**src/rtl/obstacle_monitor.sv**
```systemverilog
// Per-channel debounced near/clear stop decision with stale-sensor watchdog and nearest report.
// Latency: ch_stop/stale on the sampling edge, nearest one edge later; no backpressure.
module obstacle_monitor #(
   parameter int N_CH        = 3,
   parameter int DIST_W      = 12,
   parameter int STOP_CM     = 20,
   parameter int CLEAR_CM    = 30,
   parameter int DEBOUNCE    = 3,
   parameter int TIMEOUT_CYC = 50_000_000
) (
   input  logic                                    clk,
   input  logic                                    reset,
   input  logic [N_CH*DIST_W-1:0]                  distance,
   input  logic [N_CH-1:0]                         sample_valid,
   output logic [N_CH-1:0]                         ch_stop,
   output logic [N_CH-1:0]                         stale,
   output logic                                    stop_flag,
   output logic [DIST_W-1:0]                       nearest_dist,
   output logic [((N_CH > 1) ? $clog2(N_CH) : 1)-1:0] nearest_ch
);

   localparam int NCW = (N_CH > 1) ? $clog2(N_CH) : 1;
   localparam int CW  = $clog2(DEBOUNCE + 1);
   localparam int TW  = (TIMEOUT_CYC > 0) ? $clog2(TIMEOUT_CYC + 1) : 1;

   localparam logic [DIST_W-1:0] STOP_T    = DIST_W'(STOP_CM);
   localparam logic [DIST_W-1:0] CLEAR_T   = DIST_W'(CLEAR_CM);
   localparam logic [DIST_W-1:0] DIST_ONES = '1;
   localparam logic [CW-1:0]     DEB_T     = CW'(DEBOUNCE);
   localparam logic [TW-1:0]     TMAX      = TW'(TIMEOUT_CYC);

   typedef enum logic [1:0] {
      S_CLEAR,
      S_ARMING,
      S_STOP,
      S_RELEASING
   } state_t;

   state_t              state_q [N_CH];
   state_t              state_d [N_CH];
   logic [CW-1:0]       cnt_q   [N_CH];
   logic [CW-1:0]       cnt_d   [N_CH];
   logic [TW-1:0]       tcnt_q  [N_CH];
   logic [TW-1:0]       tcnt_d  [N_CH];
   logic [DIST_W-1:0]   last_q  [N_CH];
   logic [DIST_W-1:0]   last_d  [N_CH];
   logic [DIST_W-1:0]   dist_ch [N_CH];

   logic [N_CH-1:0]     stale_q, stale_d;
   logic [N_CH-1:0]     ch_stop_q, ch_stop_d;
   logic [N_CH-1:0]     is_near, is_far, expire;
   logic [DIST_W-1:0]   nearest_dist_q, nearest_dist_d;
   logic [NCW-1:0]      nearest_ch_q, nearest_ch_d;

   for (genvar g = 0; g < N_CH; g++) begin : g_ch
      assign dist_ch[g] = distance[g*DIST_W +: DIST_W];
      assign is_near[g] = (dist_ch[g] <= STOP_T);
      assign is_far[g]  = (dist_ch[g] >  CLEAR_T);
   end

   // Watchdog: expire fires only on the edge the counter first reaches TMAX;
   // a sample in that cycle clears the counter instead, so it wins.
   always_comb begin
      expire = '0;
      for (int i = 0; i < N_CH; i++) begin
         tcnt_d[i] = tcnt_q[i];
         if (TIMEOUT_CYC > 0) begin
            if (sample_valid[i]) begin
               tcnt_d[i] = '0;
            end else if (tcnt_q[i] != TMAX) begin
               tcnt_d[i] = tcnt_q[i] + TW'(1);
               expire[i] = (tcnt_q[i] + TW'(1) == TMAX);
            end
         end
      end
   end

   always_comb begin
      stale_d   = stale_q;
      ch_stop_d = ch_stop_q;
      for (int i = 0; i < N_CH; i++) begin
         state_d[i] = state_q[i];
         cnt_d[i]   = cnt_q[i];
         last_d[i]  = last_q[i];
         if (sample_valid[i]) begin
            stale_d[i] = 1'b0;
            last_d[i]  = dist_ch[i];
            case (state_q[i])
               S_CLEAR: begin
                  if (is_near[i]) begin
                     if (DEBOUNCE == 1) begin
                        state_d[i] = S_STOP;
                        cnt_d[i]   = '0;
                     end else begin
                        state_d[i] = S_ARMING;
                        cnt_d[i]   = CW'(1);
                     end
                  end
               end
               S_ARMING: begin
                  if (!is_near[i]) begin
                     state_d[i] = S_CLEAR;
                     cnt_d[i]   = '0;
                  end else if (cnt_q[i] + CW'(1) == DEB_T) begin
                     state_d[i] = S_STOP;
                     cnt_d[i]   = '0;
                  end else begin
                     cnt_d[i]   = cnt_q[i] + CW'(1);
                  end
               end
               S_STOP: begin
                  if (is_far[i]) begin
                     if (DEBOUNCE == 1) begin
                        state_d[i] = S_CLEAR;
                        cnt_d[i]   = '0;
                     end else begin
                        state_d[i] = S_RELEASING;
                        cnt_d[i]   = CW'(1);
                     end
                  end
               end
               S_RELEASING: begin
                  if (!is_far[i]) begin
                     state_d[i] = S_STOP;
                     cnt_d[i]   = '0;
                  end else if (cnt_q[i] + CW'(1) == DEB_T) begin
                     state_d[i] = S_CLEAR;
                     cnt_d[i]   = '0;
                  end else begin
                     cnt_d[i]   = cnt_q[i] + CW'(1);
                  end
               end
               default: begin
                  state_d[i] = S_STOP;
                  cnt_d[i]   = '0;
               end
            endcase
         end else if (expire[i]) begin
            stale_d[i] = 1'b1;
            state_d[i] = S_STOP;
            cnt_d[i]   = '0;
         end
         ch_stop_d[i] = (state_d[i] == S_STOP) || (state_d[i] == S_RELEASING);
      end
   end

   // Strict less-than while scanning upward keeps ties on the lowest index.
   always_comb begin
      nearest_dist_d = last_q[0];
      nearest_ch_d   = '0;
      for (int i = 1; i < N_CH; i++) begin
         if (last_q[i] < nearest_dist_d) begin
            nearest_dist_d = last_q[i];
            nearest_ch_d   = NCW'(i);
         end
      end
   end

   always_ff @(posedge clk or posedge reset) begin
      if (reset) begin
         for (int i = 0; i < N_CH; i++) begin
            state_q[i] <= S_STOP;
            cnt_q[i]   <= '0;
            tcnt_q[i]  <= '0;
            last_q[i]  <= DIST_ONES;
         end
         stale_q        <= '0;
         ch_stop_q      <= '1;
         nearest_dist_q <= DIST_ONES;
         nearest_ch_q   <= '0;
      end else begin
         for (int i = 0; i < N_CH; i++) begin
            state_q[i] <= state_d[i];
            cnt_q[i]   <= cnt_d[i];
            tcnt_q[i]  <= tcnt_d[i];
            last_q[i]  <= last_d[i];
         end
         stale_q        <= stale_d;
         ch_stop_q      <= ch_stop_d;
         nearest_dist_q <= nearest_dist_d;
         nearest_ch_q   <= nearest_ch_d;
      end
   end

   assign ch_stop      = ch_stop_q;
   assign stale        = stale_q;
   assign stop_flag    = |ch_stop_q;
   assign nearest_dist = nearest_dist_q;
   assign nearest_ch   = nearest_ch_q;

endmodule

```
**config.mk**
```make
export PLATFORM = asap7
export DESIGN_NAME = obstacle_monitor
export DESIGN_NICKNAME = d
export VERILOG_FILES = /design/src/rtl/obstacle_monitor.sv
export SDC_FILE = /design/constraint.sdc
export NUM_CORES = 1
export LEC_CHECK = 0
export ABC_AREA = 1
export CAP_MARGIN = 30
export CORE_MARGIN = 2.5
export CORE_UTILIZATION = 50
export CORNER = BC
export CTS_CLUSTER_SIZE = 12
export DETAILED_ROUTE_END_ITERATION = 8
export DONT_BUFFER_PORTS = 1
export GPL_TIMING_DRIVEN = 0
export PLACE_DENSITY_LB_ADDON = 0.05
export SYNTH_ARGS = -nofsm -noshare
export SYNTH_HDL_FRONTEND = slang
export SYNTH_SLANG_ARGS = --single-unit
```
**constraint.sdc**
```tcl
# times in ps, capacitances in fF
create_clock -name clk -period 1020 [get_ports clk]
set_input_delay 102 -clock clk [delete_from_list [all_inputs] [get_ports clk]]
set_output_delay 102 -clock clk [all_outputs]
set_load 1 [all_outputs]
```
==> flow_summary_export.csv, run 1 <==
group,metric,value,unit
route,final_antenna_net_count,0,
power_and_ir_drop,ir_drop,0.00148,V
power_and_ir_drop,pwr-share-clk,36.4,%
route,drt-total-wl,2660,um
setup_path,r2r_slack,682,ps
synth,synth_fa_ha_area_share,0,%
timing,relSlewSlack,52.8,%
synth,yosys.area.top_type,"DFFASRHQNx1",
synth,synthCells,1116,
status,status,"finished clean",
finish,antenna_cells,0,
clock_tree,cts_buffers,17,
finish,final_common_cell,"INVx1",
synth,synth_top_cell_area_share,37.4,%
route,num_vias,9226,
route,vias_per_cell,6.52,
setup_path,cp.required,1068,ps
synth,synth_ff_type,"DFFASRHQNx1",
route,drt_pass1_iterations,3,
synth,synth_comb_area_leader,"simple AND/OR/NAND/NOR gates",
synth,synth-compound-area-share,15.1,%
setup_path,r2r_cells,16,
floorplan,row_count,62,
placed_design,port_buffers,0,
timing,setup_viol,0,
power_and_ir_drop,switching_share,39.9,%
timing,grt_setup_unrepaired,"false",
clock_tree,cts-root-buf,"BUFx4",
power_and_ir_drop,powerDensity,3560,mW/mm2
finish,layout_common_cells,"INVx1 (187), NOR2x1 (173), DFFASRHQNx1 (143), TIEHIx1 (143), NAND2x1 (113)",
placed_design,gp_congestion,0.533,
finish,design_area,161,um2
setup_path,cp.arrival,386,ps
grt,grt_start_max_net_pins,50,
floorplan,core,284,um2
setup_path,start_kind,"register",
route,drc,0,
clock_tree,cts_resized,0,
timing,fin_skew,4.53,ps
timing,finalCriticalPeriod,338,ps
synth,ys_seq_area_share,37.4,%
worst_hold_path,hold_path.class,"input port to register",
clock_tree,numClockSinks,143,
timing,min_period_over_period,33.1,%
worst_hold_path,hold_path.startpoint,"distance[14]",
placed_design,pre_cts_ws,686,ps
power_and_ir_drop,pwr-share-comb,31.1,%
power_and_ir_drop,p_leak,78.1,nW
power_and_ir_drop,p_int,0.345,mW
clock_tree,clk_latency,65,ps
floorplan,dieArea,485,um2
setup_path,r2r_start,"last_q[27]$_DFFE_PP1P_",
grt,grt_pass1_wl,4280,um
synth,synthDistinctLibCells,36,
clock_tree,cts.clk_slew.worst_paths,14,ps
grt,grt_pass1_vias,8547,
worst_hold_path,whs_endpoint,"last_q[14]$_DFFE_PP1P_",
finish,instances_no_fill,1416,
floorplan,die_h,22.0,um
setup_path,reg2reg_to,"nearest_dist[1]$_DFF_PP1_",
placed_design,dp.cells,1384,
power_and_ir_drop,p_seq_share,32.5,%
clock_tree,cts_buffer_depth,2,
route,wire_per_inst,1.88,um
worst_hold_path,whs_path_depth,1,
clock_tree,cts_tree,"done",
finish,fin_nets,1320,
run,max_cap_viol_count,0,
setup_path,crit_type,"register to register",
placed_design,postPlaceCellArea,155,um2
timing,max_freq,2960,MHz
route,drtIter0Drc,155,
grt,grt_use_total,6.84,%
synth,netlist_top_cells_area,"DFFASRHQNx1 (37%), NOR2x1 (10%), NAND2x1 (6.8%)",
clock_tree,postCtsHoldBufs,0,
synth,netlist_area,145,um2
placed_design,place_hpwl,2180,um
power_and_ir_drop,p_switching,0.229,mW
synth,synthSimpleGateAreaFrac,34.3,%
synth,avgSynthCellArea,0.130,um2
setup_path,worstSetupEndpointType,"register",
timing,tightest_slew,151,ps
timing,setup_slack,682,ps
floorplan,io-pin-count,62,
synth,synthXorXnorAreaFrac,4.83,%
timing,hold_violations,0,
timing,drv_slew,0,
floorplan,initial_utilization,51.0,%
floorplan,die_width,22.0,um
finish,drive_above_1_share,15.6,%
finish,areaGrowthSynthToFinish,11.4,%
synth,yosysWarningCount,1,
setup_path,cp_max_fo,10,
clock_tree,htreeDepth,4,
synth,ys_seq_elements,143,
clock_tree,postCtsSetupBuffers,0,
synth,async_flop_share,100,%
timing,setup_tns,0,ps
grt,grt_overflow,0,
power_and_ir_drop,power,0.575,mW
-- area by class of cell --
type	instances	area, um2
plain buffers	37	3.66
clock buffers	18	3.60
clock inverters	14	2.48
fillers	1592	122
inverters	190	8.37
multi-input cells	745	78.6
flip-flops and latches	143	54.2
well taps	124	3.62
tie cells	143	6.25
repair buffers	2	0.642
-- routing by layer --
metal | wire (um) | global-route usage [%] | vias up
M7 | 0 | 0 | -
M6 | 0 | 0 | 0
M5 | 97 | 2.12 | 0
M4 | 223 | 2.59 | 55
M3 | 1290 | 13.5 | 351
M2 | 1050 | 15.2 | 5100
M1 | - | - | 3720
-- cells in the mapped netlist, drive strengths merged (11+ instances only) --
library cell,n
BUF,37
AND3,42
INV,190
AND4,15
OA21,20
NAND2,127
AND2,42
AO21,64
OR4,11
NOR2,180
AOI21,53
NAND3,48
DFFASRHQN,143
XOR2,34
OAI21,57
-- metrics by stage --
stage,hold slack (ps),util (%)
after floorplan,40.4,-
after global placement,42.3,54.5
after detailed placement,42.7,54.7
after CTS,34.2,56.9
after global routing,32.3,56.9
final,37.3,56.9
-- worst max-delay path by stage --
stage | start | endpoint | slack (ps)
3_3_place_gp | reset | last_q[18]$_DFFE_PP1P_ | 387
3_5_place_dp | last_q[27]$_DFFE_PP1P_ | nearest_dist[6]$_DFF_PP1_ | 686
4_1_cts | last_q[27]$_DFFE_PP1P_ | nearest_dist[1]$_DFF_PP1_ | 681
6_report | last_q[27]$_DFFE_PP1P_ | nearest_dist[1]$_DFF_PP1_ | 682
2_1_floorplan | reset | ch_stop[2]$_DFF_PP1_ | 489
5_1_grt | last_q[27]$_DFFE_PP1P_ | nearest_dist[1]$_DFF_PP1_ | 665
-- cells by family (layout without fill, tap and decap cells) --
logic type,Yosys count,count (layout)
AO/OA/AOI/OAI,204,204
XOR/XNOR,43,43
buffers and inverters,227,261
flip-flops,143,143
other,1,143
AND/OR/NAND/NOR,498,498
-- worst max-delay path, stage by stage, from the launching register on --
cell	delay [ps]
DFFASRHQNx1	55
INVx1	20
NOR2x1	16
NOR2x1	11
NAND2x1	8
OAI21x1	13
NAND2x2	21
NAND2x2	33
NOR2x1	18
NOR2x1	17
NAND2x1	14
NAND3x1	17
NOR2x1	10
NAND2x1	14
BUFx5	27
NAND3x1	13
NAND2x2	9
-- registers in the layout (all words and copies together) (netlist names) --
name / cells
tcnt_q: 78
last_q: 36
ch_stop: 1
nearest_ch: 2
cnt_q: 6
state_q: 5
nearest_dist: 12
stale: 3
-- power by group through the flow --
stage | registers (mW) | clock network (mW) | logic [mW]
global route | 0.188 | 0.220 | 0.190
CTS | 0.187 | 0.213 | 0.180
detailed placement | 0.191 | 0 | 0.180
floorplan | 0.189 | 0 | 0.164
finish | 0.187 | 0.209 | 0.179
global placement | 0.192 | 0 | 0.178
No activity file was read; power rests on OpenSTA's default activity.
==> run 2, diff against run 1 <==
Clock period 1020 ps to 310 ps, I/O delays scaled along.
==> flow_summary_export.csv, run 2 (synthesis results as in run 1) <==
group,metric,value,unit
clock_tree,cts-root-buf,"BUFx4",
finish,fin_nets,1523,
power_and_ir_drop,p_switching,0.797,mW
setup_path,cpMaxStageDelayCell,"DFFASRHQNx1",
grt,busiest_layer,"M2",
power_and_ir_drop,p_seq_share,30.6,%
finish,layout_common_cells,"INVx1 (182), NOR2x1 (172), BUFx2 (156)",
setup_path,start_kind,"register",
power_and_ir_drop,p_int,1.20,mW
setup_path,path_delay_family,"simple AND/OR/NAND/NOR gates",
setup_path,cp.arrival,355,ps
clock_tree,cts_buffer_depth,2,
setup_path,cp_max_fo,5,
floorplan,dieArea,485,um2
finish,regMostFlops,"tcnt_q",
floorplan,io-pin-count,62,
floorplan,die_h,22.0,um
setup_path,crit_chain,"BUFx6f > XNOR2x2 > NAND2x2 > NOR2x2 > NAND2x2 > NOR2x2 > BUFx6f > BUFx3 > OAI21x1 > AOI21x1 > NAND2x1 > AOI21x1 > INVx1 > NAND2x1 > NOR2x2 > BUFx4f > OAI21x1 > NAND2x2",
route,vias_per_cell,6.38,
power_and_ir_drop,switching_share,39.9,%
route,drt-total-wl,2990,um
timing,min_period_over_period,99.0,%
finish,fill_cells,1581,
timing,tightest_slew,112,ps
setup_path,cp.required,358,ps
finish,antenna_cells,0,
power_and_ir_drop,p_leak,92.7,nW
power_and_ir_drop,pwr-share-clk,33.8,%
grt,grt_pass1_vias,9473,
placed_design,dp.cells,1384,
clock_tree,clk_latency,65,ps
floorplan,initial_utilization,51.0,%
power_and_ir_drop,power,2.00,mW
timing,drv_slew,0,
setup_path,crit_path_start,"last_q[33]$_DFFE_PP1P_",
placed_design,port_buffers,0,
setup_path,r2r_slack,3,ps
clock_tree,cts_tree,"done",
clock_tree,numClockSinks,143,
floorplan,core,284,um2
grt,use_m2,16.8,%
timing,setup_viol,0,
grt,grt_use_total,7.48,%
setup_path,r2r_start,"last_q[33]$_DFFE_PP1P_",
placed_design,place_hpwl,2180,um
finish,largest_reg_flops,78,
power_and_ir_drop,ir_drop,0.00471,V
route,drc,0,
power_and_ir_drop,pwr-share-comb,35.6,%
timing,setup_tns,0,ps
finish,drive_above_1_share,28.6,%
floorplan,row_count,62,
timing,relSlewSlack,65.0,%
route,final_antenna_net_count,0,
timing,finalCriticalPeriod,307,ps
timing,hold_violations,0,
placed_design,gp_congestion,0.538,
timing,grt_setup_unrepaired,"true",
grt,grt_pass1_wl,4680,um
setup_path,crit_type,"register to register",
setup_path,reg2reg_to,"nearest_dist[9]$_DFF_PP1_",
power_and_ir_drop,powerDensity,11100,mW/mm2
run,max_cap_viol_count,0,
route,wire_per_inst,1.85,um
grt,grt_overflow,0,
grt,use_m3,15.3,%
setup_path,slowest_delay,43,ps
clock_tree,cts_buffers,17,
floorplan,die_width,22.0,um
finish,instances_no_fill,1619,
route,drtIter0Drc,164,
clock_tree,htreeDepth,4,
setup_path,cp.depth,18,
clock_tree,cts.clk_slew.worst_paths,14,ps
worst_hold_path,hold_path.class,"input port to register",
grt,gr-usage-m4,2.22,%
route,drt_pass1_iterations,6,
status,status,"finished clean",
finish,areaGrowthSynthToFinish,23.8,%
setup_path,worst-path-buf-inv,5,
timing,fin_skew,4.82,ps
setup_path,worstSetupEndpointType,"register",
finish,final_common_cell,"INVx1",
route,num_vias,10300,
grt,grt_start_max_net_pins,56,
setup_path,crit_path_end,"nearest_dist[9]$_DFF_PP1_",
setup_path,r2r_cells,18,
worst_hold_path,hold_path.startpoint,"distance[0]",
timing,max_freq,3260,MHz
run 2: worst reg2reg max path: stages (launching register included):
cell and delay [ps]:
DFFASRHQNx1 43, BUFx6f 17, XNOR2x2 29, NAND2x2 11, NOR2x2 14, NAND2x2 14
NOR2x2 14, BUFx6f 18, BUFx3 14, OAI21x1 13, AOI21x1 11, NAND2x1 12
AOI21x1 10, INVx1 10, NAND2x1 10, NOR2x2 12, BUFx4f 19, OAI21x1 11
NAND2x2 10
run 2: final cells by class:
class | count | area [um2] | share of cell area [%]
sequential | 143 | 54.2 | 30.2
buffer | 37 | 3.95 | 2.20
clock buffer | 17 | 3.37 | 1.88
tie | 143 | 6.25 | 3.49
multi-input combinational | 745 | 80.1 | 44.7
clock inverter | 15 | 2.35 | 1.31
tap | 124 | 3.62 | 2.02
timing repair buffer | 205 | 16.9 | 9.44
inverter | 190 | 8.46 | 4.72
run 2: what timing repair did:
action,CTS,global route
pin swaps,12,30
setup buffers,31,31
endpoints found under the setup margin,22,21
cloned,3,1
hold endpoints to repair,103,6
hold buffers,131,6
resized for setup,19,19
run 2: how the worst min path moves through the flow:
stage / endpoint / slack, ps / cells past startpoint
finish: last_q[24]$_DFFE_PP1P_ / 4 / 4
global route: last_q[3]$_DFFE_PP1P_ / 0.08 / 3
CTS: last_q[35]$_DFFE_PP1P_ / 0.06 / 4
detailed placement: last_q[30]$_DFFE_PP1P_ / 34 / 1
global placement: last_q[5]$_DFFE_PP1P_ / 34 / 1
floorplan: last_q[17]$_DFFE_PP1P_ / 33 / 1
run 2: power groups by stage:
stage	combinational, mW	clock [mW]	sequential, mW
global route	0.747	0.705	0.615
CTS	0.685	0.683	0.612
floorplan	0.540	0	0.621
finish	0.710	0.674	0.612
global placement	0.586	0	0.629
detailed placement	0.594	0	0.627
run 2: stage by stage:
step / worst slack [ps] / hold WS, ps / area [um2] / utilization [%]
finish: 3.03 / 4.05 / 179 / 63.1
global route: -11.0 / 0.0803 / 179 / 63.1
global placement: -24.0 / 33.6 / 155 / 54.5
floorplan: -0.269 / 33.3 / 151 / -
detailed placement: -27.2 / 33.7 / 155 / 54.7
CTS: -0.936 / 0.0574 / 175 / 61.5
run 2: per-layer routing:
layer  part of all wire (%)  wire, um
M7                        0         0
M6                        0         0
M5                      3.1        93
M4                      8.9       266
M3                       50      1490
M2                       38      1140
==> run 3, diff against run 2 <==
Settings changed: ABC_AREA 1 to not set.
==> flow_summary_export.csv, run 3 <==
group,metric,value,unit
status,status,"complete, but fails checks",
status,failed_checks,"setup timing",
clock_tree,cts_tree,"done",
route,wire_per_inst,2.11,um
placed_design,place_hpwl,1870,um
setup_path,cp.required,368,ps
setup_path,start_kind,"register",
timing,relSlewSlack,65.0,%
floorplan,die_width,20.6,um
finish,fill_cells,1290,
synth,ys_seq_elements,143,
synth,async_flop_share,100,%
synth,synthCells,830,
floorplan,io-pin-count,62,
power_and_ir_drop,p_switching,0.619,mW
power_and_ir_drop,p_int,1.23,mW
floorplan,initial_utilization,51.7,%
placed_design,pre_cts_ws,-90.1,ps
clock_tree,htreeDepth,4,
power_and_ir_drop,switching_share,33.6,%
floorplan,die_h,20.6,um
synth,synth_ff_type,"DFFASRHQNx1",
synth,synth_most_common_cell,"DFFASRHQNx1",
clock_tree,clk_latency,63,ps
route,drt_pass1_iterations,4,
route,drt-total-wl,2760,um
route,vias_per_cell,7.03,
floorplan,row_count,56,
finish,regMostFlops,"tcnt_q",
synth,netlist_area,121,um2
clock_tree,numClockSinks,143,
timing,max_freq,2950,MHz
placed_design,gp_congestion,0.558,
power_and_ir_drop,pwr-share-clk,36.0,%
setup_path,cp_max_fo,4,
run,max_cap_viol_count,0,
timing,setup_tns,-445,ps
finish,instances_no_fill,1310,
grt,grt_pass1_vias,8214,
setup_path,cp.arrival,397,ps
route,drc,0,
finish,areaGrowthSynthToFinish,26.3,%
clock_tree,cts-root-buf,"BUFx4",
power_and_ir_drop,ir_drop,0.00646,V
placed_design,dp.cells,1086,
timing,hold_ws,5.30,ps
timing,tightest_slew,112,ps
route,final_antenna_net_count,0,
floorplan,dieArea,423,um2
synth,ys_seq_area_share,44.8,%
finish,drive_above_1_share,39.9,%
timing,setup_viol,26,
synth,synthDistinctLibCells,46,
setup_path,worstSetupEndpointType,"register",
timing,min_period_over_period,109,%
power_and_ir_drop,pwr-share-comb,29.0,%
synth,synth_commonest_cells,"DFFASRHQNx1 (143), INVx1 (86), NAND2x1 (79), OA21x2 (62), AND3x1 (56)",
placed_design,port_buffers,0,
clock_tree,cts_buffers,17,
synth,yosys.area.top_type,"DFFASRHQNx1",
grt,grt_pass1_wl,4310,um
route,num_vias,9206,
timing,finalCriticalPeriod,339,ps
timing,grt_setup_unrepaired,"true",
route,drtIter0Drc,153,
clock_tree,cts_buffer_depth,2,
power_and_ir_drop,p_seq_share,35.1,%
timing,fin_skew,4.92,ps
worst_hold_path,hold_path.class,"input port to register",
power_and_ir_drop,p_leak,82.9,nW
finish,antenna_cells,0,
finish,final_core_util,65.3,%
timing,drv_slew,0,
finish,layout_common_cells,"BUFx2 (146), DFFASRHQNx1 (143), TIEHIx1 (143)",
synth,yosysWarningCount,1,
finish,fin_nets,1228,
timing,hold_violations,0,
synth,avgSynthCellArea,0.146,um2
power_and_ir_drop,powerDensity,12100,mW/mm2
floorplan,core,234,um2
finish,largest_reg_flops,78,
finish,final_common_cell,"BUFx2",
grt,grt_start_max_net_pins,59,
grt,grt_use_total,7.71,%
timing,setup_slack,-28.7,ps
setup_path,crit_type,"register to register",
clock_tree,cts.clk_slew.worst_paths,13,ps
grt,grt_overflow,0,
synth,netlist_top_cells_area,"DFFASRHQNx1 (45%), NAND2x1 (5.7%), OA21x2 (5.2%)",
synth,synth_top_cell_area_share,44.8,%
[run 3: cell families (layout without fill, tap and decap cells)]
logic type,Yosys count,after routing,share of synthesized area (%)
AO/OA/AOI/OAI,190,190,18.7
adder cells (fa/ha/maj),4,4,0.433
flip-flops,143,143,44.8
buffers and inverters,123,348,5.46
other,1,143,0.0361
XOR/XNOR,39,39,5.18
AND/OR/NAND/NOR,330,331,25.4
[run 3: per-layer routing]
metal  GRT usage, %  vias to the layer above  routed length (um)
M1                -                     3481                   -
M2             17.5                     5195                1040
M3             15.5                      483                1360
M4             2.88                       47                 306
M5             1.61                        0                  60
M6                0                        0                   0
M7                0                        -                   0
[run 3: worst paths after layout]
path	startpoint	end	slack, ps	cells past startpoint
max in group asynchronous	reset	last_q[29]$_DFFE_PP1P_	178	6
worst max register to register	tcnt_q[57]$_DFFE_PP0P_	cnt_q[4]$_DFFE_PP0P_	-29	11
worst max-delay path	tcnt_q[57]$_DFFE_PP0P_	cnt_q[4]$_DFFE_PP0P_	-29	11
worst min-delay path	distance[10]	last_q[34]$_DFFE_PP1P_	5	4
worst min register to register	stale[0]$_DFFE_PP0P_	stale[0]$_DFFE_PP0P_	39	1
min in group asynchronous	reset	tcnt_q[21]$_DFFE_PP0P_	10	4
[run 3: final cells by class]
type | count | area, um2 | share of cell area [%]
well taps | 112 | 3.27 | 2.13
flip-flops and latches | 143 | 54.2 | 35.4
repair buffers | 202 | 16.5 | 10.8
clock buffers | 22 | 4.10 | 2.68
multi-input cells | 564 | 61.7 | 40.3
inverters | 86 | 3.81 | 2.49
plain buffers | 30 | 2.43 | 1.59
tie cells | 143 | 6.25 | 4.09
clock inverters | 8 | 0.685 | 0.448
[run 3: timing repair]
item                                    in CTS  in global routing
pin swaps                                   35                 39
endpoints found under the setup margin      36                 31
gates cloned                                 3                  1
hold endpoints to repair                    77                  1
hold buffers                               118                  1
setup buffers                               53                 26
gates resized for setup                     19                  5
[run 3: power groups by stage]
stage	Combinational, mW	Clock, mW	Sequential, mW
floorplan	0.405	0	0.654
global placement	0.443	0	0.667
detailed placement	0.449	0	0.665
CTS	0.532	0.669	0.647
global route	0.561	0.691	0.652
finish	0.535	0.664	0.647
[run 3: worst max-delay path, cell delays in order (launching register included)]
cell	delay (ps)
DFFASRHQNx1	51
OR3x1	31
OR4x1	32
OR4x2	34
BUFx3	16
OR2x4	24
OR3x1	21
OA21x2	13
OR5x1	36
OR4x2	32
OA211x2	26
AO21x2	18
[run 3: through the flow]
stage / total power, mW / area [um2]
finish: 1.85 / 153
global route: 1.90 / 153
CTS: 1.85 / 151
detailed placement: 1.11 / 132
global placement: 1.11 / 132
floorplan: 1.06 / 128
